## config.mk

```make
export PLATFORM = ihp-sg13g2
export DESIGN_NAME = wb_buffer_ctrl
export DESIGN_NICKNAME = d
export VERILOG_FILES = /design/src/rtl/wb_buffer_ctrl.sv
export SDC_FILE = /design/constraint.sdc
export NUM_CORES = 1
export LEC_CHECK = 0
export ABC_AREA = 0
export CORE_AREA = 24 24 214 217
export CTS_CLUSTER_SIZE = 5
export DETAILED_ROUTE_END_ITERATION = 6
export DIE_AREA = 0 0 238 241
export DONT_BUFFER_PORTS = 1
export HOLD_SLACK_MARGIN = 0.06
export PLACE_DENSITY = 0.6
export SLEW_MARGIN = 25
export SYNTH_ARGS = -nofsm -noshare
export SYNTH_HDL_FRONTEND = slang
export SYNTH_SLANG_ARGS = --single-unit
export TNS_END_PERCENT = 10
```

## constraint.sdc

```tcl
create_clock -name clk -period 1.7 [get_ports clk]
set_input_delay 0.255 -clock clk [delete_from_list [all_inputs] [get_ports clk]]
set_output_delay 0.255 -clock clk [all_outputs]
set_load 0.01 [all_outputs]
```

## src/rtl/wb_buffer_ctrl.sv

```systemverilog
// wb_buffer_ctrl: controller for the 4-entry L2 write-back (victim) buffer.
// Accepts evicted dirty lines and steers their writes into an external
// 4 x width line array. It coalesces repeat evictions of a buffered line,
// drains entries oldest-first to physical memory and answers lookups so that
// buffered lines can be forwarded.
//
// Ports:
//   clk, rst_n            clock, asynchronous active-low reset
//   push_valid/push_addr  evicted line offered by the cache (data goes to array)
//   push_ready            buffer can take the push this cycle (combinational)
//   lookup_addr           address probed by the cache
//   lookup_hit/index      a valid entry holds the probed line, and which one
//   arr_write/arr_index   array write enable and entry index
//   arr_data0..3          array entry contents
//   pmem_write            drain write request to memory
//   pmem_address/wdata    head entry line address and contents
//   pmem_resp             memory completed the current write
//   empty/full            occupancy flags
module wb_buffer_ctrl #(
    parameter int width      = 128,
    parameter int addr_width = 16
) (
    input  logic                  clk,
    input  logic                  rst_n,
    input  logic                  push_valid,
    input  logic [addr_width-1:0] push_addr,
    output logic                  push_ready,
    input  logic [addr_width-1:0] lookup_addr,
    output logic                  lookup_hit,
    output logic [1:0]            lookup_index,
    output logic                  arr_write,
    output logic [1:0]            arr_index,
    input  logic [width-1:0]      arr_data0,
    input  logic [width-1:0]      arr_data1,
    input  logic [width-1:0]      arr_data2,
    input  logic [width-1:0]      arr_data3,
    output logic                  pmem_write,
    output logic [addr_width-1:0] pmem_address,
    output logic [width-1:0]      pmem_wdata,
    input  logic                  pmem_resp,
    output logic                  empty,
    output logic                  full
);

    localparam int TAG_W = addr_width - 4;

    typedef enum logic {
        IDLE,
        DRAIN
    } state_t;

    state_t            state, state_next;
    logic [3:0]        valid;
    logic [TAG_W-1:0]  tag [4];
    logic [1:0]        rd_ptr, wr_ptr;
    logic [2:0]        count;

    logic [TAG_W-1:0]  push_tag, lookup_tag;
    logic              match;
    logic [1:0]        match_idx;
    logic              accept, accept_new, drain_done;

    assign push_tag   = push_addr[addr_width-1:4];
    assign lookup_tag = lookup_addr[addr_width-1:4];

    // At most one valid entry per tag, so the first hit found is the only one.
    always_comb begin
        match     = 1'b0;
        match_idx = '0;
        for (int unsigned i = 0; i < 4; i++) begin
            if (valid[i] && (tag[i] == push_tag)) begin
                match     = 1'b1;
                match_idx = i[1:0];
            end
        end
    end

    always_comb begin
        lookup_hit   = 1'b0;
        lookup_index = '0;
        for (int unsigned i = 0; i < 4; i++) begin
            if (valid[i] && (tag[i] == lookup_tag)) begin
                lookup_hit   = 1'b1;
                lookup_index = i[1:0];
            end
        end
    end

    // A coalescing push onto the line currently in flight must wait for
    // pmem_resp; otherwise memory could receive a mix of old and new data.
    // No bypass from pmem_resp: a full buffer stays not-ready that cycle.
    always_comb begin
        if (match && (match_idx == rd_ptr) && (state == DRAIN)) begin
            push_ready = 1'b0;
        end else if (match) begin
            push_ready = 1'b1;
        end else begin
            push_ready = (count < 3'd4);
        end
    end

    assign accept     = push_valid & push_ready;
    assign accept_new = accept & ~match;
    assign drain_done = (state == DRAIN) & pmem_resp;

    assign arr_write  = accept;
    assign arr_index  = match ? match_idx : wr_ptr;

    assign pmem_write   = (state == DRAIN);
    assign pmem_address = {tag[rd_ptr], 4'b0000};

    always_comb begin
        case (rd_ptr)
            2'd0:    pmem_wdata = arr_data0;
            2'd1:    pmem_wdata = arr_data1;
            2'd2:    pmem_wdata = arr_data2;
            default: pmem_wdata = arr_data3;
        endcase
    end

    assign empty = (count == 3'd0);
    assign full  = (count == 3'd4);

    always_comb begin
        state_next = state;
        case (state)
            IDLE:    if (count != 3'd0) state_next = DRAIN;
            DRAIN:   if (pmem_resp)     state_next = IDLE;
            default: state_next = IDLE;
        endcase
    end

    always_ff @(posedge clk or negedge rst_n) begin
        if (!rst_n) begin
            state <= IDLE;
        end else begin
            state <= state_next;
        end
    end

    // A new entry and a drain completion never target the same slot: in DRAIN
    // count > 0, so wr_ptr == rd_ptr only when full, and then no new entry is
    // accepted.
    always_ff @(posedge clk or negedge rst_n) begin
        if (!rst_n) begin
            valid  <= '0;
            rd_ptr <= '0;
            wr_ptr <= '0;
            count  <= '0;
            for (int unsigned i = 0; i < 4; i++) begin
                tag[i] <= '0;
            end
        end else begin
            if (drain_done) begin
                valid[rd_ptr] <= 1'b0;
                rd_ptr        <= rd_ptr + 2'd1;
            end
            if (accept_new) begin
                tag[wr_ptr]   <= push_tag;
                valid[wr_ptr] <= 1'b1;
                wr_ptr        <= wr_ptr + 2'd1;
            end
            count <= count + {2'b00, accept_new} - {2'b00, drain_done};
        end
    end

endmodule

```

## Word-level counts from Yosys, hierarchy flattened

Cells that the tools add are included.

- Magnitude comparators: 8
- Equal/unequal tests: 12
- Bitwise logic cells: 10
- Reduce and logical (&&, ||, !) cells: 16
- Muxes and demuxes: 33
- Add/sub/neg operators: 4

Operators with widths:

| operator | number |
|---|---|
| 128-bit one-hot mux with 3 select lines | 1 |
| 12-bit == test | 8 |
| 48-bit bitwise mux | 1 |
| 12-bit 2-to-1 mux | 3 |
| 12-bit binary-select mux with 2-bit select | 1 |
| 12-bit demux with 2-bit select | 1 |
| 1-bit 2-to-1 mux | 16 |
| 1-bit logical AND | 13 |
| 2-bit 2-to-1 mux | 5 |
| 4-bit 2-to-1 mux | 2 |
| 3-bit greater-or-equal comparator (second input constant) | 2 |
| 2-bit by 3-bit less-than comparator with 1-bit output (second input constant) | 2 |
| 2-bit NOT with 3-bit output | 2 |
| 2-bit by 1-bit adder with 2-bit output (second input constant) | 2 |
| 4-bit AND | 1 |
| 1-bit demux with 2-bit select | 2 |
| 2-bit by 1-bit greater-or-equal comparator with 1-bit output (second input constant) | 2 |
| 4-bit NOT | 1 |
| 4-bit OR | 1 |
| 3-bit by 1-bit adder with 3-bit output | 1 |
| 1-bit AND | 3 |
| 3-bit == test (second input constant) | 1 |
| 3-bit logical NOT | 1 |
| 3-bit by 1-bit less-than comparator with 1-bit output (second input constant) | 1 |
| 9 further kinds | 10 |

- Bits of input ports: 548
- Word-level logic and storage cells: 92
- Output and inout port bits: 154
- Flip-flop bits (word level): 60

## Longest topological paths before layout

Gate-level depths: netlist of the first run.

- Depth after elaboration: 13
- Depth in mapped cells: 11
- Mapped depth without buffers: 6

## Worst setup path after synthesis of the first run

No wires, ideal clock.

- Path type: input to register
- Start point: in push_addr[11]
- End point: reg tag[16] (netlist name)
- Setup time: 0.122 ns
- Setup slack: 0.183 ns
- Stages: 11
- Arrival time: 1.395 ns
- Data required time: 1.578 ns
- Path buffers: 5
- Cells stage by stage: buf_8 > xnor2_1 > nand4_1 > or4_1 > buf_4 > and2_1 > buf_4 > nand4_1 > buf_4 > buf_16 > mux2_1

- Cells in the longest elaborated chain, start to end: 11
- Elaborated cells between the ends (all ways): 23
- Those cells by class: eq/ne (5); mux (9); bitwise (3); reduce/logical (6)

Ends and longest elaborated chain:

| item | line | text |
|---|---|---|
| start: declaration | 26 | `input logic [addr_width-1:0] push_addr,` |
| 12-bit == test | 71 | `if (valid[i] && (tag[i] == push_tag)) begin` |
| 1-bit logical AND | 71 |  |
| 1-bit 2-to-1 mux | 71 |  |
| 2-bit 2-to-1 mux or 1-bit 2-to-1 mux (tied branches) (2 in series) | 71 |  |
| 2-bit == test or 1-bit 2-to-1 mux (tied branches) | 93, 71 |  |
| 1-bit logical AND (2 in series) | 93 | `if (match && (match_idx == rd_ptr) && (state == DRAIN)) begin` |
| 1-bit 2-to-1 mux | 93 |  |
| 1-bit AND | 102 | `assign accept = push_valid & push_ready;` |
| 1-bit AND (*) | 103 | `assign accept_new = accept & ~match;` |
| end signal: indexed assignment | 159 | `tag[wr_ptr] <= push_tag;` |
| end: declaration | 54 | `logic [TAG_W-1:0] tag [4];` |

Every way passes the cells marked *; elsewhere a longest branch is shown, timed or not.
A chain may end at the register's enable or synchronous reset.

## Worst setup path after layout of the first run

- Start point: reg tag[44] (netlist name)
- End point: out arr_write

- Cells in the longest elaborated chain, start to end: 10
- Elaborated cells between the ends (all ways): 11
- Those cells by class: eq/ne (1); mux (6); bitwise (1); reduce/logical (3)

Ends and longest elaborated chain:

| item | line | text |
|---|---|---|
| 12-bit == test (*) | 71 |  |
| 1-bit logical AND (*) | 71 |  |
| 1-bit 2-to-1 mux (*) (4 in series) | 71 |  |
| 1-bit logical AND (2 in series) | 93 |  |
| 1-bit 2-to-1 mux (*) | 93 |  |
| 1-bit AND (*) | 102 |  |
| end: declaration | 31 | `output logic arr_write,` |

Marks and branches as above.

==> run metrics, run 1 <==
# rows=50; leakage power=1460 nW; die width=238 µm; Crit Path Max Fanout=4; crit path kind=flop to primary output; H-tree levels=4; WL Metal4=7900 µm; Max Fclk=542 MHz; detailed-route wire length=67700 µm; synth-to-layout area growth=13.9%; Register Area=0.00297 mm²; outcome=finished with violations; IO Port Bufs=0; # nets final=1173; RR Startpoint=tag[20]; vias per cell=9.87; post-synth cell types=30; drt drc=0; total grt overflow=0; GRT Total Usage=14.9%; syn_area_per_cell=23.9 µm²; area leader, netlist=mux4_1; Worst Setup End Kind=primary output; CTS tree=done; first-pass GRT wire length=84700 µm; ranking of synthesized cells by area=mux4_1, dfrbpq_1, mux2_1; Max Slew Vio Count=0; Final Util=40.2%; clock skew=0.0136 ns; GP Congestion=0.989; Max-cap violations=0; Netlist Area Pre-Place=0.0126 mm²; Clock Sink Count=60; Worst Hold Class=input port to asynchronous set/reset pin; filler cell count=2079; CTS buffer count=17; Clock Pin Slew Worst Setup and Hold Paths=0.03 ns; die area=0.0574 mm²; sw frac=36.7%; Hold Fails Final Rpt=0; Worst Setup SP=tag[44]; VDD IR max=8.78 mV; Net Sw Power=5.34 mW; number of global-route vias before repair=6136; Slew headroom=84.0%; violated checks=fanout limit, setup timing; Seq/Total Area, Yosys=23.2%; Cells after Synth=529; Clock Path Buffers=2; setup ws final=-0.145 ns; core area=0.0358 mm²; pin count of the biggest net entering global routing=61; detailed placement HPWL=61500 µm; Synth warnings=1; Setup TNS=-0.323 ns; Antenna diodes=0; clk root buf=buf_8; period utilisation layout=109%; routed len/inst=108 µm; initial antenna violation count=0; initial core utilization=35.3%; RSZ-0062 raised after global routing=true; pins over their fanout limit=1; Power Density=1010 mW/mm²; DRT Metal2 WL=29600 µm; Comb power frac=63.6%; Reg power frac=23.0%; n_taps=0; post-synth top area share=42.2%; Final Setup Violations=3; Antenna Nets Post-Route=0; CP arrival=1.59 ns; Fin Hold WS=0.0631 ns; via count=6186; worst-skew pair later-pin latency=0.30 ns; commonest cells in the netlist=mux4_1, xor2_1, dfrbpq_1; Metal3 routed WL=28900 µm; Synth Flop Type=dfrbpq_1; Worst-Margin Slew=0.402 ns; internal power=9.23 mW; DRT iter0 DRCs=619; startpoint types=flop; Yosys reg bits=60; overall power=14.6 mW; multi-input logic area=0.00888 mm²; # IOs=702; drt pass-1 iters=5; DP Worst Slack=0.0229 ns; Critical Path RT=1.44 ns; Clock Power Share=13.5%; most numerous cell in the Yosys netlist=mux4_1; die height=241 µm; minimum clock period=1.85 ns; share of cells above drive strength 1=20.1%
==> worst paths after layout <==
| path | end | slack, ns | depth (start not counted) |
|---|---|---|---|
| max in group asynchronous | tag[13] | 1.59 | 0 |
| worst min-delay path | valid[1] | 0.06 | 0 |
| worst max-delay path | arr_write | -0.15 | 8 |
| worst min register to register | wr_ptr[0] | 0.32 | 1 |
| min in group clk | tag[14] | 0.09 | 1 |
| worst max register to register | tag[32] | 0.05 | 10 |
==> logic make-up (layout without fill, tap and decap cells) <==
logic type      count (synthesis)  count (layout)  share of synthesized area (%)
compound gates                 17              17                           1.42
xor+xnor                      101             101                           11.6
buf+inv                        73             168                           7.16
flops                          60              60                           23.2
mux                           191             191                           49.5
other cells                     1               4                         0.0574
simple gates                   86              86                           7.04
==> final cells by class <==
type | instances | share of cell area (%)
inverter | 8 | 0.302
clock buffer | 17 | 5.20
clock inverter | 4 | 0.151
tie | 4 | 0.201
multi-input combinational | 395 | 61.6
timing repair buffer | 139 | 11.9
sequential | 60 | 20.6
==> worst max-delay path, stage by stage (launching register included) <==
cell and delay, ns:
dfrbpq_2 0.20, xor2_1 0.11, nor3_2 0.14, nand4_1 0.20, buf_4 0.13, a221oi_1 0.20
mux2_1 0.14, a221oi_1 0.07, buf_2 0.10
==> state kept, by name (all words and copies together) (netlist names) <==
name / count
wr_ptr: 2
rd_ptr: 2
tag: 48
valid: 4
pmem_write: 1
count: 3
==> cells in the final DEF, fill, tap and decap left out, types with 3 or more instances in the layout <==
cell,n
mux2_1,51
xor2_1,61
xnor2_1,40
dfrbpq_1,44
buf_4,25
nand4_1,15
dfrbpq_2,16
a21oi_1,5
buf_1,60
and2_1,10
nor3_1,5
nand3_1,5
nand2_1,11
tielo,4
mux4_1,140
and4_1,4
buf_16,18
a221oi_1,4
inv_1,12
nor4_2,9
buf_2,27
nor3_2,3
nor4_1,6
o21ai_1,6
buf_8,25
nor2_1,6
==> metal layers <==
layer	GRT usage, %	vias to the layer above	share of wire [%]
Metal1	-	2504	-
Metal2	31.7	3219	44
Metal3	22.4	421	43
Metal4	6.17	42	12
Metal5	1.05	-	2.0
==> per-stage QoR <==
step | area, µm² | instances
6_report | 14400 | 627
3_3_place_gp | 13300 | 588
5_1_grt | 14400 | 627
4_1_cts | 14300 | 621
3_5_place_dp | 13300 | 588
2_1_floorplan | 12700 | 532
==> what timing repair did <==
action,CTS,global route
setup buffers,11,6
pin swaps,23,31
hold endpoints to repair,1,0
hold buffers,1,0
endpoints found under the setup margin,53,88
resized for setup,29,21
==> power by group through the flow <==
stage | registers, mW | clock network, mW | logic, mW
CTS | 3.33 | 1.98 | 9.19
global route | 3.41 | 2.03 | 9.58
floorplan | 3.24 | 0 | 6.13
global placement | 3.33 | 0 | 8.97
finish | 3.35 | 1.96 | 9.26
detailed placement | 3.35 | 0 | 9.00
No activity file was read; power rests on OpenSTA's default activity.
==> inputs of run 2 (changes only) <==
CAP_MARGIN = 40   (was default)
MAX_ROUTING_LAYER = Metal4   (was default)
==> run metrics, run 2 (synthesized netlist as in run 1, its figures left out) <==
initial antenna violation count=0 (unchanged); Worst-Margin Slew=0.321 ns (was 0.402 ns); Regs by FF count=tag (48), valid (4), count (3) (unchanged); Clock Sink Count=60 (unchanged); Slew headroom=87.2% (was 84.0%); Final Util=40.3% (was 40.2%); via count=6359 (was 6186); sw frac=36.8% (was 36.7%); Final Setup Violations=52 (was 3); Reg2Reg Setup Slack=-0.11 ns (was 0.05 ns); Max Slew Vio Count=0 (unchanged); Hold Fails Final Rpt=0 (unchanged); Worst Hold Class=input port to asynchronous set/reset pin (unchanged); Register Area=0.00296 mm² (was 0.00297 mm²); RR Startpoint=tag[5] (was tag[20]); worst-skew pair later-pin latency=0.29 ns (was 0.30 ns); pin count of the biggest net entering global routing=61 (unchanged); most frequent cells in the layout=mux4_1, xor2_1, buf_1 (unchanged); Max-cap violations=0 (unchanged); max reg flops=48 (unchanged); routed len/inst=110 µm (was 108 µm); DRT iter0 DRCs=685 (was 619); crit path kind=flop to primary output (unchanged); largest reg by FF count=tag (unchanged); R2R depth=12 (was 10); share of cells above drive strength 1=19.1% (was 20.1%); leakage power=1460 nW (about the same); overall power=14.6 mW (about the same); startpoint types=flop (unchanged); drt pass-1 iters=4 (was 5); Clock Path Buffers=2 (unchanged); Worst path top cell family by delay=simple AND/OR/NAND/NOR gates (unchanged); initial core utilization=35.3% (unchanged); Net Sw Power=5.39 mW (was 5.34 mW); most frequent CP cell=buf_2 (was a221oi_1); Antenna diodes=0 (unchanged); synth-to-layout area growth=14.3% (was 13.9%); Worst Setup SP=tag[5] (was tag[44]); number of global-route vias before repair=6102 (was 6136); detailed placement HPWL=62100 µm (was 61500 µm); VDD IR max=11.9 mV (was 8.78 mV); RSZ-0062 raised after global routing=true (unchanged); first-pass GRT wire length=86100 µm (was 84700 µm); Clock Power Share=13.3% (was 13.5%); clock skew=0.00752 ns (was 0.0136 ns); # nets final=1173 (unchanged); outcome=finished with violations (unchanged); CP arrival=1.60 ns (was 1.59 ns); Power Density=1010 mW/mm² (about the same); violated checks=fanout limit, setup timing (unchanged); die width=238 µm (unchanged); # rows=50 (unchanged); leading cell type in the layout, fill and taps excluded=mux4_1 (unchanged); Comb power frac=63.9% (was 63.6%); GRT Total Usage=21.1% (was 14.9%); detailed-route wire length=69200 µm (was 67700 µm); drt drc=0 (unchanged); Antenna Nets Post-Route=0 (unchanged); die height=241 µm (unchanged); vias per cell=10.1 (was 9.87); setup ws final=-0.154 ns (was -0.145 ns); Critical Path RT=1.44 ns (about the same); die area=0.0574 mm² (unchanged); filler cell count=2072 (was 2079); worst-path cell chain=xnor2_1 > nand4_1 > buf_2 > nor4_2 > a21oi_2 > mux2_1 > a221oi_1 > buf_2 (was xor2_1 > nor3_2 > nand4_1 > buf_4 > a221oi_1 > mux2_1 > a221oi_1 > buf_2); internal power=9.25 mW (was 9.23 mW); multi-input logic area=0.00887 mm² (was 0.00888 mm²); core area=0.0358 mm² (unchanged); minimum clock period=1.85 ns (about the same); IO Port Bufs=0 (unchanged); Crit Path Max Fanout=4 (unchanged); CP peak stage delay=0.22 ns (was 0.20 ns); # IOs=702 (unchanged); total grt overflow=0 (unchanged); clk root buf=buf_8 (unchanged); CTS tree=done (unchanged); Max Fclk=540 MHz (was 542 MHz); Reg power frac=22.9% (was 23.0%); dpl cell area=0.0134 mm² (was 0.0133 mm²); R2R Path End=tag[45] (was tag[32]); Slowest-stage cell, CP=dfrbpq_1 (was dfrbpq_2); H-tree levels=4 (unchanged); CTS buffer count=17 (unchanged); pins over their fanout limit=1 (unchanged); DP Worst Slack=0.0533 ns (was 0.0229 ns); Final Instance Area=0.0145 mm² (was 0.0144 mm²); n_taps=0 (unchanged); Clock Pin Slew Worst Setup and Hold Paths=0.03 ns (about the same); Worst Setup End Kind=primary output (unchanged); period utilisation layout=109% (about the same); buffers and inverters on the worst path=2 (unchanged); GP Congestion=1.29 (was 0.989)
[run 2: final cells by class]
class,instances,share of cell area [%]
multi-input cells,395,61.4
clock buffers,17,5.18
flip-flops and latches,60,20.4
repair buffers,139,12.3
inverters,8,0.301
clock inverters,4,0.151
tie cells,4,0.201
[run 2: what timing repair did]
item | in CTS | in global routing
setup buffers | 5 | 5
endpoints found under the setup margin | 57 | 38
endpoints found under the hold margin | 1 | 0
resized for setup | 21 | 16
pin swaps | 13 | 14
hold buffers | 1 | 0
[run 2: power by group through the flow]
stage                     Clock (mW)  Combinational (mW)  Sequential [mW]
after floorplan                    0                6.13             3.24
after global placement             0                9.10             3.32
after detailed placement           0                9.11             3.34
after CTS                       1.96                9.25             3.34
after global routing            2.03                9.69             3.41
final                           1.94                9.35             3.35
[run 2: per-layer routing]
| layer | vias to the layer above | wire [µm] | GRT usage (%) |
|---|---|---|---|
| Metal3 | 426 | 31300 | 24.2 |
| Metal5 | - | 0 | - |
| Metal1 | 2509 | - | - |
| Metal2 | 3424 | 33100 | 36.0 |
| Metal4 | 0 | 4730 | 2.02 |
[run 2: worst max path at each step]
stage                 end  slack (ns)  depth (start not counted)
2_1_floorplan     tag[16]        0.18                         11
3_3_place_gp    arr_write        0.02                          8
3_5_place_dp    arr_write        0.05                          8
4_1_cts         arr_write       -0.13                          7
5_1_grt         arr_write       -0.31                          8
6_report       push_ready       -0.15                          8
[run 2: metrics by stage]
stage          hold slack, ns  TNS (ns)  instances
3_3_place_gp            0.321         0        595
4_1_cts                0.0828    -0.273        622
5_1_grt                0.0662     -9.64        627
2_1_floorplan           0.281         0        532
3_5_place_dp            0.323         0        595
6_report               0.0648     -3.72        627
==> inputs of run 3 (changes only) <==
SETUP_SLACK_MARGIN = 0.05   (was default)
==> run metrics, run 3 (synthesized netlist as in run 1, its figures left out) <==
startpoint types=flop (unchanged); Clock Pin Slew Worst Setup and Hold Paths=0.03 ns (about the same); Max Slew Vio Count=0 (unchanged); minimum clock period=1.87 ns (was 1.85 ns); Clock Path Buffers=2 (unchanged); DRT iter0 DRCs=642 (was 685); die height=241 µm (unchanged); period utilisation layout=110% (was 109%); Fin Hold WS=0.0636 ns (was 0.0648 ns); worst-path cell chain=xor2_1 > nor4_2 > nand4_1 > buf_2 > a221oi_1 > mux2_1 > a221oi_1 > buf_2 (was xnor2_1 > nand4_1 > buf_2 > nor4_2 > a21oi_2 > mux2_1 > a221oi_1 > buf_2); most frequent cells in the layout=mux4_1, xor2_1, buf_1 (unchanged); first-pass GRT wire length=86200 µm (was 86100 µm); Register Area=0.00296 mm² (about the same); H-tree levels=4 (unchanged); outcome=finished with violations (unchanged); dpl cell area=0.0134 mm² (unchanged); Crit Path Max Fanout=4 (unchanged); initial core utilization=35.3% (unchanged); CTS buffer count=17 (unchanged); detailed placement HPWL=62100 µm (unchanged); Max-cap violations=0 (unchanged); Hold Fails Final Rpt=0 (unchanged); vias per cell=9.88 (was 10.1); initial antenna violation count=0 (unchanged); crit path kind=flop to primary output (unchanged); RR Startpoint=tag[8] (was tag[5]); drt pass-1 iters=5 (was 4); Max Fclk=536 MHz (was 540 MHz); IO Port Bufs=0 (unchanged); # rows=50 (unchanged); via count=6215 (was 6359); Worst Hold Class=input port to asynchronous set/reset pin (unchanged); setup ws final=-0.167 ns (was -0.154 ns); VDD IR max=11.9 mV (about the same); routed len/inst=110 µm (about the same); # nets final=1175 (was 1173); Antenna diodes=0 (unchanged); leading cell type in the layout, fill and taps excluded=mux4_1 (unchanged); CTS tree=done (unchanged); Power Density=1010 mW/mm² (about the same); # IOs=702 (unchanged); drt drc=0 (unchanged); worst-skew pair later-pin latency=0.29 ns (about the same); leakage power=1460 nW (about the same); violated checks=fanout limit, setup timing (unchanged); Clock Sink Count=60 (unchanged); Final Instance Area=0.0146 mm² (was 0.0145 mm²); max reg flops=48 (unchanged); synth-to-layout area growth=15.2% (was 14.3%); GP Congestion=1.29 (unchanged); detailed-route wire length=68900 µm (was 69200 µm); pins over their fanout limit=1 (unchanged); die area=0.0574 mm² (unchanged); clock skew=0.00740 ns (was 0.00752 ns); Antenna Nets Post-Route=0 (unchanged); die width=238 µm (unchanged); share of cells above drive strength 1=20.0% (was 19.1%); Regs by FF count=tag (48), valid (4), count (3) (unchanged); CP arrival=1.61 ns (was 1.60 ns); core area=0.0358 mm² (unchanged); n_taps=0 (unchanged); multi-input logic area=0.00887 mm² (about the same); Worst Setup End Kind=primary output (unchanged); total grt overflow=0 (unchanged); Worst-Margin Slew=0.314 ns (was 0.321 ns); CP peak stage delay=0.24 ns (was 0.22 ns); RSZ-0062 raised after global routing=true (unchanged); largest reg by FF count=tag (unchanged); number of global-route vias before repair=6108 (was 6102); Slowest-stage cell, CP=nor4_2 (was dfrbpq_1); Final Setup Violations=2 (was 52); filler cell count=2056 (was 2072); Worst Setup SP=tag[32] (was tag[5]); Critical Path RT=1.44 ns (about the same); GRT Total Usage=21.1% (unchanged); pin count of the biggest net entering global routing=61 (unchanged); clk root buf=buf_8 (unchanged); DP Worst Slack=0.0533 ns (unchanged); Slew headroom=87.5% (was 87.2%)
## run 3: worst max-delay path: cells and delay by family (launching register included)
family          cells  cell delay (ns)
compound gates      2             0.26
mux                 1             0.15
buf+inv             2             0.23
simple gates        2             0.38
xor+xnor            1             0.12
flops               1             0.18
## run 3: power by group
part | switching [mW] | internal, mW
sequential | 0.471 | 2.88
clock | 0.533 | 1.41
combinational | 4.37 | 5.09
total | 5.37 | 9.39
## run 3: path summary, 6_finish.rpt
check	cells past startpoint	slack, ns	endpoint
max	8	-0.17	arr_write
min	0	0.06	pmem_write
max reg2reg	10	0.09	tag[35]
min reg2reg	1	0.33	wr_ptr[0]
max in group asynchronous	0	1.59	tag[47]
min in group clk	1	0.09	tag[16]
## run 3: final cells by class
type                       instances  share of cell area [%]
inverter                           8                   0.299
timing repair buffer             141                    13.0
tie                                4                   0.199
clock inverter                     4                   0.149
multi-input combinational        395                    60.9
clock buffer                      17                    5.14
sequential                        60                    20.3
## run 3: stage by stage
| stage | std cells | setup TNS [ns] | util (%) | total power [mW] |
|---|---|---|---|---|
| after global placement | 595 | 0 | 37.4 | 12.4 |
| after floorplan | 532 | 0 | - | 9.37 |
| after CTS | 622 | -0.273 | 40.1 | 14.6 |
| after global routing | 629 | -1.06 | 40.7 | 15.3 |
| after detailed placement | 595 | 0 | 37.4 | 12.4 |
| final | 629 | -0.316 | 40.7 | 14.8 |
## run 3: what timing repair did
item	in CTS	in global routing
setup buffers	5	16
hold buffers	1	0
endpoints found under the hold margin	1	0
pin swaps	14	17
endpoints found under the setup margin	100	71
cloned	0	0
resized for setup	27	23
## run 3: metal layers
metal / track usage, % / routed length [µm] / part of all wire [%]
Metal3: 24.2 / 31200 / 45
Metal4: 1.95 / 4750 / 6.9
Metal2: 36.1 / 32900 / 48
Metal5: - / 0 / 0
